### src/rtl/alu_pkg.sv
// Shared types for the multi-cycle ALU: opcodes, FSM states and the status flag layout.
package alu_pkg;

    typedef enum logic [2:0] {
        OP_ADD = 3'b000,
        OP_SUB = 3'b001,
        OP_AND = 3'b010,
        OP_OR  = 3'b011,
        OP_XOR = 3'b100,
        OP_SLL = 3'b101,
        OP_SRL = 3'b110,
        OP_MUL = 3'b111
    } alu_op_e;

    typedef enum logic [1:0] {
        ST_IDLE = 2'd0,
        ST_MUL  = 2'd1,
        ST_DONE = 2'd2
    } alu_state_e;

    typedef struct packed {
        logic n;
        logic z;
        logic c;
        logic v;
    } alu_flags_t;

    localparam int FLAG_N = 3;
    localparam int FLAG_Z = 2;
    localparam int FLAG_C = 1;
    localparam int FLAG_V = 0;

endpackage

### src/rtl/mc_alu_mul_iter.sv
// Iterative shift-add multiplier: one partial-product step per clock, WIDTH steps per multiply.
module mul_iter #(
    parameter int WIDTH = 16
) (
    input  logic                 clk,
    input  logic                 rst_n,
    input  logic                 start,
    input  logic [WIDTH-1:0]     a,
    input  logic [WIDTH-1:0]     b,
    output logic                 busy,
    output logic                 done,
    output logic [2*WIDTH-1:0]   product
);

    localparam int CW = $clog2(WIDTH);

    logic [2*WIDTH-1:0] mcand_q, mcand_d;
    logic [2*WIDTH-1:0] acc_q, acc_d;
    logic [WIDTH-1:0]   mplier_q, mplier_d;
    logic [CW-1:0]      cnt_q, cnt_d;
    logic               busy_q, busy_d;
    logic [2*WIDTH-1:0] step_sum;

    // product shows the accumulator after the current step, so it is complete while done is high
    always_comb begin
        step_sum = acc_q + (mplier_q[0] ? mcand_q : '0);
        mcand_d  = mcand_q;
        acc_d    = acc_q;
        mplier_d = mplier_q;
        cnt_d    = cnt_q;
        busy_d   = busy_q;
        if (start) begin
            mcand_d  = {{WIDTH{1'b0}}, a};
            mplier_d = b;
            acc_d    = '0;
            cnt_d    = '0;
            busy_d   = 1'b1;
        end else if (busy_q) begin
            acc_d    = step_sum;
            mcand_d  = mcand_q << 1;
            mplier_d = mplier_q >> 1;
            cnt_d    = cnt_q + 1'b1;
            if (cnt_q == CW'(WIDTH - 1)) begin
                busy_d = 1'b0;
            end
        end
    end

    always_ff @(posedge clk) begin
        if (!rst_n) begin
            busy_q <= 1'b0;
            cnt_q  <= '0;
        end else begin
            busy_q <= busy_d;
            cnt_q  <= cnt_d;
        end
    end

    always_ff @(posedge clk) begin
        mcand_q  <= mcand_d;
        acc_q    <= acc_d;
        mplier_q <= mplier_d;
    end

    assign busy    = busy_q;
    assign done    = busy_q && (cnt_q == CW'(WIDTH - 1));
    assign product = step_sum;

endmodule

### src/rtl/mc_alu.sv
// Multi-cycle ALU with valid/ready handshakes; single-cycle ops finish in one clock, MUL in WIDTH+1.
module mc_alu
    import alu_pkg::*;
#(
    parameter int WIDTH = 16,
    parameter int SHW   = $clog2(WIDTH)
) (
    input  logic             clk,
    input  logic             rst_n,
    input  logic             in_valid,
    output logic             in_ready,
    input  logic [2:0]       opcode,
    input  logic [WIDTH-1:0] A,
    input  logic [WIDTH-1:0] B,
    output logic             out_valid,
    input  logic             out_ready,
    output logic [WIDTH-1:0] alu_out,
    output logic [3:0]       flags
);

    alu_state_e         state_q, state_d;
    logic [WIDTH-1:0]   alu_out_q, alu_out_d;
    alu_flags_t         flags_q, flags_d;
    logic               in_ready_q, in_ready_d;
    logic               out_valid_q, out_valid_d;

    logic               mul_start, mul_busy, mul_done;
    logic [2*WIDTH-1:0] mul_product;

    logic [WIDTH:0]          add_full, sub_full;
    logic [WIDTH-1:0]        sc_res;
    logic                    sc_c, sc_v;
    logic signed [WIDTH-1:0] a_s, b_s, r_s;

    function automatic alu_flags_t make_flags(input logic [WIDTH-1:0] r,
                                              input logic c, input logic v);
        alu_flags_t f;
        f.n = r[WIDTH-1];
        f.z = (r == '0);
        f.c = c;
        f.v = v;
        return f;
    endfunction

    assign mul_start = (state_q == ST_IDLE) && in_valid && (alu_op_e'(opcode) == OP_MUL);

    mul_iter #(.WIDTH(WIDTH)) u_mul (
        .clk     (clk),
        .rst_n   (rst_n),
        .start   (mul_start),
        .a       (A),
        .b       (B),
        .busy    (mul_busy),
        .done    (mul_done),
        .product (mul_product)
    );

    // SUB carry is the carry-out of A + ~B + 1, i.e. "no borrow"
    always_comb begin
        add_full = {1'b0, A} + {1'b0, B};
        sub_full = {1'b0, A} + {1'b0, ~B} + {{WIDTH{1'b0}}, 1'b1};
        a_s      = A;
        b_s      = B;
        sc_res   = '0;
        sc_c     = 1'b0;
        sc_v     = 1'b0;
        case (alu_op_e'(opcode))
            OP_ADD: begin
                sc_res = add_full[WIDTH-1:0];
                sc_c   = add_full[WIDTH];
            end
            OP_SUB: begin
                sc_res = sub_full[WIDTH-1:0];
                sc_c   = sub_full[WIDTH];
            end
            OP_AND: sc_res = A & B;
            OP_OR:  sc_res = A | B;
            OP_XOR: sc_res = A ^ B;
            OP_SLL: sc_res = A << B[SHW-1:0];
            OP_SRL: sc_res = A >> B[SHW-1:0];
            default: sc_res = '0;
        endcase
        r_s = sc_res;
        if (alu_op_e'(opcode) == OP_ADD) begin
            sc_v = ((a_s < 0) == (b_s < 0)) && ((r_s < 0) != (a_s < 0));
        end else if (alu_op_e'(opcode) == OP_SUB) begin
            sc_v = ((a_s < 0) != (b_s < 0)) && ((r_s < 0) != (a_s < 0));
        end
    end

    always_comb begin
        state_d     = state_q;
        alu_out_d   = alu_out_q;
        flags_d     = flags_q;
        in_ready_d  = in_ready_q;
        out_valid_d = out_valid_q;
        case (state_q)
            ST_IDLE: begin
                if (in_valid) begin
                    in_ready_d = 1'b0;
                    if (alu_op_e'(opcode) == OP_MUL) begin
                        state_d = ST_MUL;
                    end else begin
                        alu_out_d   = sc_res;
                        flags_d     = make_flags(sc_res, sc_c, sc_v);
                        out_valid_d = 1'b1;
                        state_d     = ST_DONE;
                    end
                end
            end
            ST_MUL: begin
                if (mul_done) begin
                    alu_out_d   = mul_product[WIDTH-1:0];
                    flags_d     = make_flags(mul_product[WIDTH-1:0],
                                             |mul_product[2*WIDTH-1:WIDTH], 1'b0);
                    out_valid_d = 1'b1;
                    state_d     = ST_DONE;
                end else if (!mul_busy) begin
                    in_ready_d = 1'b1;
                    state_d    = ST_IDLE;
                end
            end
            ST_DONE: begin
                if (out_ready) begin
                    out_valid_d = 1'b0;
                    in_ready_d  = 1'b1;
                    state_d     = ST_IDLE;
                end
            end
            default: begin
                out_valid_d = 1'b0;
                in_ready_d  = 1'b1;
                state_d     = ST_IDLE;
            end
        endcase
    end

    always_ff @(posedge clk) begin
        if (!rst_n) begin
            state_q     <= ST_IDLE;
            alu_out_q   <= '0;
            flags_q     <= '0;
            in_ready_q  <= 1'b1;
            out_valid_q <= 1'b0;
        end else begin
            state_q     <= state_d;
            alu_out_q   <= alu_out_d;
            flags_q     <= flags_d;
            in_ready_q  <= in_ready_d;
            out_valid_q <= out_valid_d;
        end
    end

    assign in_ready  = in_ready_q;
    assign out_valid = out_valid_q;
    assign alu_out   = alu_out_q;
    assign flags     = flags_q;

endmodule

### config.mk
export PLATFORM = ihp-sg13g2
export DESIGN_NAME = mc_alu
export DESIGN_NICKNAME = d
export VERILOG_FILES = /design/src/rtl/alu_pkg.sv /design/src/rtl/mc_alu_mul_iter.sv /design/src/rtl/mc_alu.sv
export SDC_FILE = /design/constraint.sdc
export NUM_CORES = 1
export LEC_CHECK = 0
export BUFFER_PORTS_ARGS = -buffer_cell sg13g2_buf_2
export CAP_MARGIN = 40
export CORE_ASPECT_RATIO = 1.4
export CORE_MARGIN = 22
export CORE_UTILIZATION = 55
export CTS_CLUSTER_SIZE = 5
export DETAILED_ROUTE_END_ITERATION = 16
export GPL_TIMING_DRIVEN = 0
export HOLD_SLACK_MARGIN = 0.15
export PLACE_DENSITY = 0.79
export SETUP_SLACK_MARGIN = 0.2
export SLEW_MARGIN = 40
export SYNTH_ARGS = -nofsm -noshare
export SYNTH_HDL_FRONTEND = slang
export SYNTH_SLANG_ARGS = --single-unit
export TNS_END_PERCENT = 30
### constraint.sdc
create_clock -name clk -period 4.3 [get_ports clk]
set_input_delay 0.215 -clock clk [delete_from_list [all_inputs] [get_ports clk]]
set_output_delay 0.215 -clock clk [all_outputs]
set_load 0.005 [all_outputs]
==> summary.txt, run 1 <==
Clock tree
  – Root Buffer: buf_8
  – Clock latency on the worst-skew pair: 0.31 ns
  – Num Clock Sinks: 108
  – Bufs on Longest Clock Path: 2
  – Worst-path clk slew: 0.03 ns
  – Post-CTS Setup Inserts: 0
  – Number of CTS-inserted buffers: 17
  – H-tree levels: 4
  – TritonCTS clock tree: done

STA
  – Rel. slew slack: 0.837
  – Total negative setup slack: 0 ns
  – Setup violators final: 0
  – Period utilization: 0.881
  – Fin. max-slew vios: 0
  – RSZ-0062 raised after global routing: false
  – Worst clock skew: 0.00845 ns
  – Fin worst setup slack: 0.513 ns
  – Final hold slack: 0.201 ns
  – Max Fclk: 264 MHz
  – Final hold viol count: 0
  – Worst slew pin tran: 0.408 ns
  – Time the worst path needs with I/O delays and setup: 3.79 ns
  – Max-fanout violation count: 1

Placement
  – Pre-CTS worst setup slack: 0.0644 ns
  – Detailed-placement wirelength estimate: 54.3 mm
  – GPL Wtd Cong: 0.544
  – I/O Buffers: 30
  – Area after DPL: 25,100 um2

Logic synthesis
  – Flop and latch count out of synthesis: 108
  – Post-Syn Area: 23,200 um2
  – Area contributors post-synth: dfrbpq_1, nor2_1, o21ai_1, a21oi_1, nand2_1
  – Syn Area/Cell: 12.2 um2
  – Leading area contributor after synthesis: dfrbpq_1
  – Synth top area share: 0.228
  – Sequential area share after synthesis: 0.228
  – Top-count cell post-synth: nor2_1
  – Ys Warns: 1
  – Post-synth cell types: 40
  – Primary FF master, synth: dfrbpq_1
  – Most common library cells after synthesis: nor2_1, nand2_1, o21ai_1, a21oi_1, buf_1
  – Cells after Synth: 1,897

Floorplan
  – Die Span X: 217 um
  – Die ar.: 62,400 um2
  – Core Rows: 64
  – Well Taps: 0
  – Io pins: 61
  – Initial Util: 0.553
  – Die Ht: 287 um
  – Core Box Area: 41,900 um2

GRT
  – Largest net degree at the start of global routing: 17
  – Global-route wire length before repair: 97.3 mm
  – Vias in the first global route: 13,600
  – Total track usage: 0.138
  – Grt total ovfl: 0
  – Initial antenna violation count: 0

Worst hold path
  – Hold Path Class: primary input to register
  – Start point of the worst hold path: in_valid

Route
  – Total wire length: 65.4 mm
  – Total number of vias: 15,100
  – Drt first pass iters: 8
  – Drt wl/cell: 30.0 um
  – Final antenna-violating net count: 0
  – Via density: 6.94
  – DR DRC count: 0
  – Initial DRC Count: 1,577

Worst setup path
  – Crit Reg-Reg Endpoint: flags[2]
  – Max stage delay cell, worst path: buf_1
  – Crit path buffers/inverters: 17
  – R2r setup slk: 0.51 ns
  – Crit-path max cell delay: 0.22 ns
  – Arrival @ worst endpoint: 3.96 ns
  – Critical path depth: 22
  – CP Capture Type: register
  – Worst r2r src: u_mul.mplier_q[0]
  – WP data required: 4.48 ns
  – Worst Setup EP: flags[2]
  – Critical path launch point type: register
  – Worst path cell trace: buf_8, buf_16, buf_2, buf_16, buf_1, buf_4, buf_1, buf_4, buf_1, buf_1, buf_2, buf_1, buf_2, buf_2, buf_2, buf_1, buf_2, and2_1, mux2_1, xnor2_1, nand4_1, nand3b_1
  – Worst-path maximum fanout: 8
  – Worst R2R Path Depth: 22
  – Critical path class: register to register
  – Worst setup path startpoint: u_mul.mplier_q[0]
  – Kind of cell adding the most delay to the critical path: buffers and inverters

Final layout
  – NumNets Final: 2,218
  – Fillcell total: 2,327
  – Diodes inserted: 0
  – Final Cell Area: 25,900 um2
  – Share of cells above drive strength 1: 0.0807
  – Layout area overhead: 12.0%

Pwr
  – Total power: 4880 uW
  – Peak supply drop: 0.00303 V
  – P per Cell Area: 188 nW/um2
  – Leak: 1.13 uW

Run status
  – Status: finished, violations left
  – Failing checks: max-fanout violations

Flow run
  – Max-cap violations: 0
-- power breakdown --
part / internal, uW / switching (uW)
Clock: 560 / 304
Sequential: 1730 / 63.1
Combinational: 886 / 1340
-- logic make-up (layout without fill, tap and decap cells) --
family,Yosys count,after routing,synth area share
and+or+nand+nor,807,807,0.300
buffers and inverters,319,496,0.125
xor gates and xnor gates,102,102,0.0639
DFF,108,108,0.228
muxes,82,82,0.0754
AOI/OAI and AO/OA,478,478,0.207
other,1,108,0.000313
-- state kept, by name, summed over array words and instances, names as in the netlist --
name / cells
u_mul.mplier_q: 16
u_mul.busy: 1
u_mul.mcand_q: 32
out_valid: 1
u_mul.acc_q: 32
in_ready: 1
u_mul.cnt_q: 4
flags: 3
alu_out: 16
state_q: 2
-- what timing repair did --
action | in CTS | in global routing
pin swaps | 0 | 0
gates resized for setup | 2 | 3
hold buffers | 4 | 0
cloned | 0 | 0
endpoints found under the hold margin | 4 | 0
endpoints found under the setup margin | 4 | 4
-- through the flow --
step | utilization | instances
CTS | 0.619 | 2181
floorplan | - | 2004
global route | 0.619 | 2181
global placement | 0.578 | 2034
finish | 0.619 | 2181
detailed placement | 0.599 | 2156
-- cells in the final DEF (no fill, tap or decap), drive strengths merged --
| master | count |
|---|---|
| mux2 | 69 |
| mux4 | 13 |
| or4 | 6 |
| a21o | 27 |
| and4 | 12 |
| xor2 | 34 |
| dfrbpq | 108 |
| nand4 | 26 |
| a221oi | 47 |
| and2 | 48 |
| nor2 | 232 |
| nand2 | 201 |
| or2 | 17 |
| nand3 | 64 |
| nor3 | 57 |
| and3 | 18 |
| nor2b | 39 |
| tiehi | 108 |
| buf | 415 |
| nor4 | 26 |
| nand2b | 37 |
| xnor2 | 68 |
| dlygate4sd3 | 4 |
| nand3b | 16 |
| inv | 77 |
| o21ai | 180 |
| a22oi | 41 |
| a21oi | 183 |
| or3 | 8 |
-- worst min path at each step --
stage | cells past startpoint | to
final | 4 | state_q[0]
after global routing | 3 | u_mul.mplier_q[11]
after CTS | 4 | state_q[0]
after detailed placement | 2 | alu_out[14]
after global placement | 2 | flags[0]
after floorplan | 2 | flags[0]
-- final cells by class --
type                    count  area (um2)  share of cell area
plain buffers             246        2480              0.0957
clock buffers              17         749              0.0289
clock inverters             4        21.8            0.000839
inverters                  73         403              0.0155
multi-input cells        1469       15000               0.578
flip-flops and latches    108        5290               0.204
tie cells                 108         784              0.0302
repair buffers            156        1230              0.0475
-- metal layers --
layer	global-route usage	up-vias	share of wire	routed length, um
Metal5	0	-	0.0020	132
Metal4	0.0496	32	0.19	12200
Metal3	0.159	1277	0.34	22100
Metal2	0.377	6782	0.47	31000
Metal1	-	7042	-	-
-- worst min-delay path, stage by stage --
cell      delay [ns]
buf_2           0.07
nand2b_1        0.05
o21ai_1         0.06
and2_1          0.07
Power figures use the tool's default switching activity.
==> run 2: changes to the inputs <==
- CORE_MARGIN: 22 -> 25
==> summary.txt, run 2 (synthesis results as in run 1) <==
Route
  – DR DRC count: 0 (unchanged)
  – Drt wl/cell: 30.2 um (+0.81%)
  – Via density: 7.01 (+1.0%)
  – Total number of vias: 15,300 (+1.0%)
  – Drt first pass iters: 5 (-3)
  – Final antenna-violating net count: 0 (unchanged)
  – Total wire length: 66.0 mm (+0.81%)
  – Initial DRC Count: 1,737 (+10%)

STA
  – RSZ-0062 raised after global routing: false
  – Period utilization: 0.885 (+0.00398)
  – Fin. max-slew vios: 0 (unchanged)
  – Max-fanout violation count: 1 (unchanged)
  – Final hold slack: 0.199 ns (-0.00232 ns)
  – Setup violators final: 0 (unchanged)
  – Worst clock skew: 0.00695 ns (-0.00150 ns)
  – Worst slew pin tran: 0.467 ns (+0.0592 ns)
  – Max Fclk: 263 MHz (-0.45%)
  – Final hold viol count: 0 (unchanged)
  – Time the worst path needs with I/O delays and setup: 3.80 ns (+0.0171 ns)
  – Total negative setup slack: 0 ns (unchanged)
  – Rel. slew slack: 0.814 (-0.0236)

Worst setup path
  – Worst-path maximum fanout: 8 (unchanged)
  – Critical path launch point type: register
  – WP data required: 4.48 ns (about the same)
  – Critical path class: register to register
  – Arrival @ worst endpoint: 3.98 ns (+0.02 ns)
  – R2r setup slk: 0.50 ns (-0.02 ns)
  – CP Capture Type: register

Final layout
  – NumNets Final: 2,218 (unchanged)
  – Layout area overhead: 12.0% (unchanged)
  – Largest registers: u_mul.acc_q: 32 flops, u_mul.mcand_q: 32 flops
  – Share of cells above drive strength 1: 0.0807 (unchanged)
  – Most frequent cells in the layout: buf_1, nor2_1, nand2_1
  – Diodes inserted: 0 (unchanged)
  – Most common cell after layout, fill and taps aside: buf_1

Flow run
  – Max-cap violations: 0 (unchanged)

Clock tree
  – Post-CTS Setup Inserts: 0 (unchanged)
  – Clock latency on the worst-skew pair: 0.31 ns (about the same)
  – Bufs on Longest Clock Path: 2 (unchanged)
  – Num Clock Sinks: 108 (unchanged)
  – TritonCTS clock tree: done
  – Worst-path clk slew: 0.03 ns (about the same)
  – H-tree levels: 4 (unchanged)
  – Root Buffer: buf_8
  – Number of CTS-inserted buffers: 17 (unchanged)

Pwr
  – Total power: 4900 uW (+0.40%)
  – Internal Pwr Total: 3170 uW (about the same)
  – P per Cell Area: 189 nW/um2 (+0.40%)
  – Switching Share: 0.352 (+0.00261)
  – Psw: 1720 uW (+1.1%)
  – Clock power share: 0.178 (about the same)
  – Leak: 1.07 uW (-5.2%)
  – Comb power frac: 0.456 (about the same)
  – Share of power burned in registers: 0.366 (about the same)
  – Peak supply drop: 0.00621 V (+110%)

GRT
  – Initial antenna violation count: 0 (unchanged)
  – Total track usage: 0.131 (-0.00696)
  – Vias in the first global route: 14,000 (+2.5%)
  – Largest net degree at the start of global routing: 17 (unchanged)
  – Global-route wire length before repair: 98.9 mm (+1.6%)
  – Grt total ovfl: 0 (unchanged)

Floorplan
  – Io pins: 61 (unchanged)
  – Core Box Area: 41,200 um2 (-1.8%)
  – Well Taps: 0 (unchanged)
  – Initial Util: 0.563 (+0.0103)
  – Die ar.: 65,400 um2 (+4.9%)
  – Core Rows: 63 (-1.6%)
  – Die Ht: 293 um (+2.1%)
  – Die Span X: 223 um (+2.8%)

Placement
  – Detailed-placement wirelength estimate: 54.7 mm (+0.66%)
  – I/O Buffers: 30 (unchanged)
  – GPL Wtd Cong: 0.560 (+3.0%)

Run status
  – Status: finished, violations left
  – Failing checks: max-fanout violations

Worst hold path
  – Hold Path Class: primary input to register
-- run 2: cell counts in the layout (fill, tap and decap cells not counted) --
Identical to the previous run, type by type.
-- run 2: path summary, 6_finish.rpt --
path | start | to | depth (start not counted)
setup / recovery | u_mul.mplier_q[0] | flags[2] | 22
hold / removal | B[11] | u_mul.mplier_q[11] | 3
setup reg to reg | u_mul.mplier_q[0] | flags[2] | 22
hold reg to reg | alu_out[9] | alu_out[9] | 2
-- run 2: what timing repair did --
action / 4_1_cts / 5_1_grt
hold buffers: 4 / 0
cloned: 0 / 0
pin swaps: 0 / 0
setup endpoints to repair: 5 / 5
gates resized for setup: 2 / 3
hold endpoints to repair: 4 / 0
-- run 2: cell type report --
cell class              instances  area (um2)
flip-flops and latches        108        5290
plain buffers                 246        2480
inverters                      73         403
multi-input cells            1469       15000
clock buffers                  17         749
clock inverters                 4        21.8
repair buffers                156        1230
fillers                      2311       15200
tie cells                     108         784
-- run 2: layer usage --
layer	vias up	wire [um]	part of all wire	global-route usage
Metal5	-	130	0.0020	0
Metal4	40	12600	0.19	0.0489
Metal3	1323	22600	0.34	0.155
Metal2	6893	30600	0.46	0.349
Metal1	7034	-	-	-
-- run 2: worst max-delay path, stage by stage, from the launching register on --
cell and delay [ns]:
dfrbpq_1 0.19, buf_8 0.09, buf_16 0.07, buf_2 0.17, buf_16 0.12, buf_2 0.15, buf_4 0.14, buf_1 0.19
buf_4 0.17, buf_1 0.21, buf_1 0.18, buf_2 0.20, buf_1 0.16, buf_2 0.19, buf_2 0.13, buf_1 0.23
buf_1 0.19, buf_2 0.19, and2_1 0.12, mux2_1 0.12, xnor2_1 0.21, nand4_1 0.18, nand3b_1 0.08
-- run 2: metrics by stage --
stage | cell area, um2 | instances | utilization | setup WS [ns]
finish | 25900 | 2181 | 0.631 | 0.496
detailed placement | 25100 | 2156 | 0.610 | 0.00878
global placement | 24200 | 2034 | 0.588 | 1.48
global route | 25900 | 2181 | 0.631 | 0.283
CTS | 25900 | 2181 | 0.630 | 0.235
floorplan | 23900 | 2004 | - | 2.08
-- run 2: power groups by stage --
| stage | logic [uW] | registers [uW] | clock network [uW] |
|---|---|---|---|
| finish | 2230 | 1790 | 872 |
| global route | 2420 | 1800 | 921 |
| CTS | 2180 | 1790 | 882 |
| detailed placement | 2170 | 1800 | 0 |
| global placement | 2040 | 1790 | 0 |
| floorplan | 1590 | 1780 | 0 |
==> run 3: changes to the inputs <==
- CELL_PAD_IN_SITES_DETAIL_PLACEMENT: unset -> 1
- CELL_PAD_IN_SITES_GLOBAL_PLACEMENT: unset -> 1
- CORE_UTILIZATION: 55 -> 53
- CTS_CLUSTER_SIZE: 5 -> 6
- PLACE_DENSITY: 0.79 -> 0.95
==> summary.txt, run 3 (synthesis results as in run 1) <==
Floorplan
  – Die Ht: 297 um (+1.6%)
  – Initial Util: 0.535 (-0.0277)
  – Die Span X: 227 um (+1.4%)
  – Io pins: 61 (unchanged)
  – Core Box Area: 43,300 um2 (+5.2%)
  – Core Rows: 65 (+3.2%)
  – Die ar.: 67,400 um2 (+3.0%)
  – Well Taps: 0 (unchanged)

GRT
  – Total track usage: 0.154 (+0.0230)
  – Vias in the first global route: 14,900 (+7.0%)
  – Global-route wire length before repair: 117 mm (+18%)
  – Largest net degree at the start of global routing: 17 (unchanged)
  – Initial antenna violation count: 0 (unchanged)
  – Grt total ovfl: 0 (unchanged)

STA
  – Worst slew pin tran: 0.465 ns (-0.00236 ns)
  – Rel. slew slack: 0.815 (+0.000940)
  – RSZ-0062 raised after global routing: false
  – Max-fanout violation count: 1 (unchanged)
  – Period utilization: 0.895 (+0.0105)
  – Final hold viol count: 0 (unchanged)
  – Fin. max-slew vios: 0 (unchanged)
  – Worst clock skew: 0.0102 ns (+0.00327 ns)
  – Max Fclk: 260 MHz (-1.2%)
  – Setup violators final: 0 (unchanged)
  – Fin worst setup slack: 0.451 ns (-0.0450 ns)
  – Time the worst path needs with I/O delays and setup: 3.85 ns (+0.0450 ns)

Placement
  – Pre-CTS worst setup slack: -0.0287 ns (-0.0374 ns)
  – GPL Wtd Cong: 0.563 (+0.39%)
  – I/O Buffers: 30 (unchanged)
  – Area after DPL: 25,100 um2 (unchanged)
  – Detailed-placement wirelength estimate: 63.0 mm (+15%)

Final layout
  – Most common cell after layout, fill and taps aside: buf_1
  – Share of cells above drive strength 1: 0.0812 (+0.000496)
  – Diodes inserted: 0 (unchanged)
  – Fillcell total: 3,307 (+43%)
  – Most frequent cells in the layout: buf_1, nor2_1, nand2_1
  – Final Cell Area: 25,900 um2 (about the same)
  – Storage element area: 5290 um2 (unchanged)
  – Layout area overhead: 11.9% (about the same)
  – NumNets Final: 2,217 (-0.045%)
  – Largest registers: u_mul.acc_q: 32 flops, u_mul.mcand_q: 32 flops
  – Area of the multi-input gates: 15,000 um2 (unchanged)

Run status
  – Status: finished, violations left
  – Failing checks: max-fanout violations

Clock tree
  – Clock latency on the worst-skew pair: 0.31 ns (about the same)
  – Num Clock Sinks: 108 (unchanged)
  – TritonCTS clock tree: done
  – Post-CTS Setup Inserts: 0 (unchanged)
  – H-tree levels: 4 (unchanged)
  – Worst-path clk slew: 0.03 ns (about the same)
  – Bufs on Longest Clock Path: 2 (unchanged)
  – Root Buffer: buf_8
  – Number of CTS-inserted buffers: 17 (unchanged)

Pwr
  – Comb power frac: 0.468 (+0.012)
  – Clock power share: 0.177 (about the same)
  – Peak supply drop: 0.00265 V (-57%)
  – P per Cell Area: 195 nW/um2 (+3.6%)
  – Psw: 1890 uW (+9.9%)
  – Switching Share: 0.374 (+0.0217)
  – Share of power burned in registers: 0.355 (-0.011)
  – Leak: 0.947 uW (-12%)
  – Internal Pwr Total: 3170 uW (about the same)

Worst setup path
  – CP Capture Type: register
  – Critical path class: register to register
  – WP data required: 4.48 ns (about the same)
  – Worst-path maximum fanout: 8 (unchanged)
  – Critical path launch point type: register
  – Arrival @ worst endpoint: 4.03 ns (+0.05 ns)

Route
  – DR DRC count: 0 (unchanged)
  – Via density: 7.36 (+5.0%)
  – Drt wl/cell: 36.5 um (+21%)
  – Initial DRC Count: 1,836 (+5.7%)
  – Drt first pass iters: 5 (unchanged)
  – Final antenna-violating net count: 0 (unchanged)
  – Total number of vias: 16,000 (+5.0%)
  – Total wire length: 79.5 mm (+21%)

Flow run
  – Max-cap violations: 0 (unchanged)

Worst hold path
  – Hold Path Class: primary input to register
-- run 3: per-stage QoR --
| stage | hold WS, ns | TNS (ns) | std cells | total power (uW) | utilization |
|---|---|---|---|---|---|
| floorplan | 0.274 | 0 | 2004 | 3370 | - |
| global placement | 0.283 | 0 | 2034 | 3850 | 0.560 |
| detailed placement | 0.283 | -0.0501 | 2156 | 4040 | 0.580 |
| CTS | 0.154 | 0 | 2180 | 5000 | 0.599 |
| global route | 0.150 | 0 | 2180 | 5280 | 0.599 |
| finish | 0.190 | 0 | 2180 | 5070 | 0.599 |
-- run 3: worst paths after layout --
path / slack (ns) / depth (start not counted) / to / from
max reg2reg: 0.45 / 21 / flags[2] / u_mul.mplier_q[0]
min: 0.19 / 3 / u_mul.mplier_q[10] / B[10]
max: 0.45 / 21 / flags[2] / u_mul.mplier_q[0]
min reg2reg: 0.29 / 2 / flags[0] / flags[0]
-- run 3: cell type report --
class                           instances  area share
Clock inverter                          4    0.000840
Timing Repair Buffer                  155      0.0469
Inverter                               73      0.0155
Buffer                                246      0.0957
Tie cell                              108      0.0302
Clock buffer                           17      0.0289
Sequential cell                       108       0.204
Multi-Input combinational cell       1469       0.578
-- run 3: routing by layer --
| layer | routed length (um) | part of all wire | GRT usage |
|---|---|---|---|
| Metal4 | 15800 | 0.20 | 0.0616 |
| Metal5 | 140 | 0.0018 | 0 |
| Metal2 | 38400 | 0.48 | 0.422 |
| Metal3 | 25200 | 0.32 | 0.167 |
-- run 3: timing repair --
action,in CTS,in global routing
gates resized for setup,3,3
endpoints found under the hold margin,3,0
hold buffers,3,0
setup endpoints to repair,8,6
-- run 3: power groups by stage --
stage	Sequential [uW]	Combinational (uW)	Clock (uW)
after floorplan	1780	1590	0
after global placement	1790	2050	0
after detailed placement	1810	2230	0
after CTS	1800	2310	899
after global routing	1810	2540	934
final	1800	2370	896
-- run 3: worst max-delay path: stages (launching register included) --
cell and delay (ns):
dfrbpq_1 0.19, buf_8 0.09, buf_16 0.07, buf_2 0.18
buf_16 0.13, buf_2 0.15, buf_4 0.14, buf_1 0.22
buf_4 0.18, buf_1 0.22, buf_1 0.18, buf_2 0.20
buf_1 0.19, buf_2 0.20, buf_2 0.14, buf_2 0.17
a21o_1 0.16, xnor2_1 0.30, nand3_1 0.15, nor4_1 0.18
nand4_1 0.19, nand3b_1 0.08
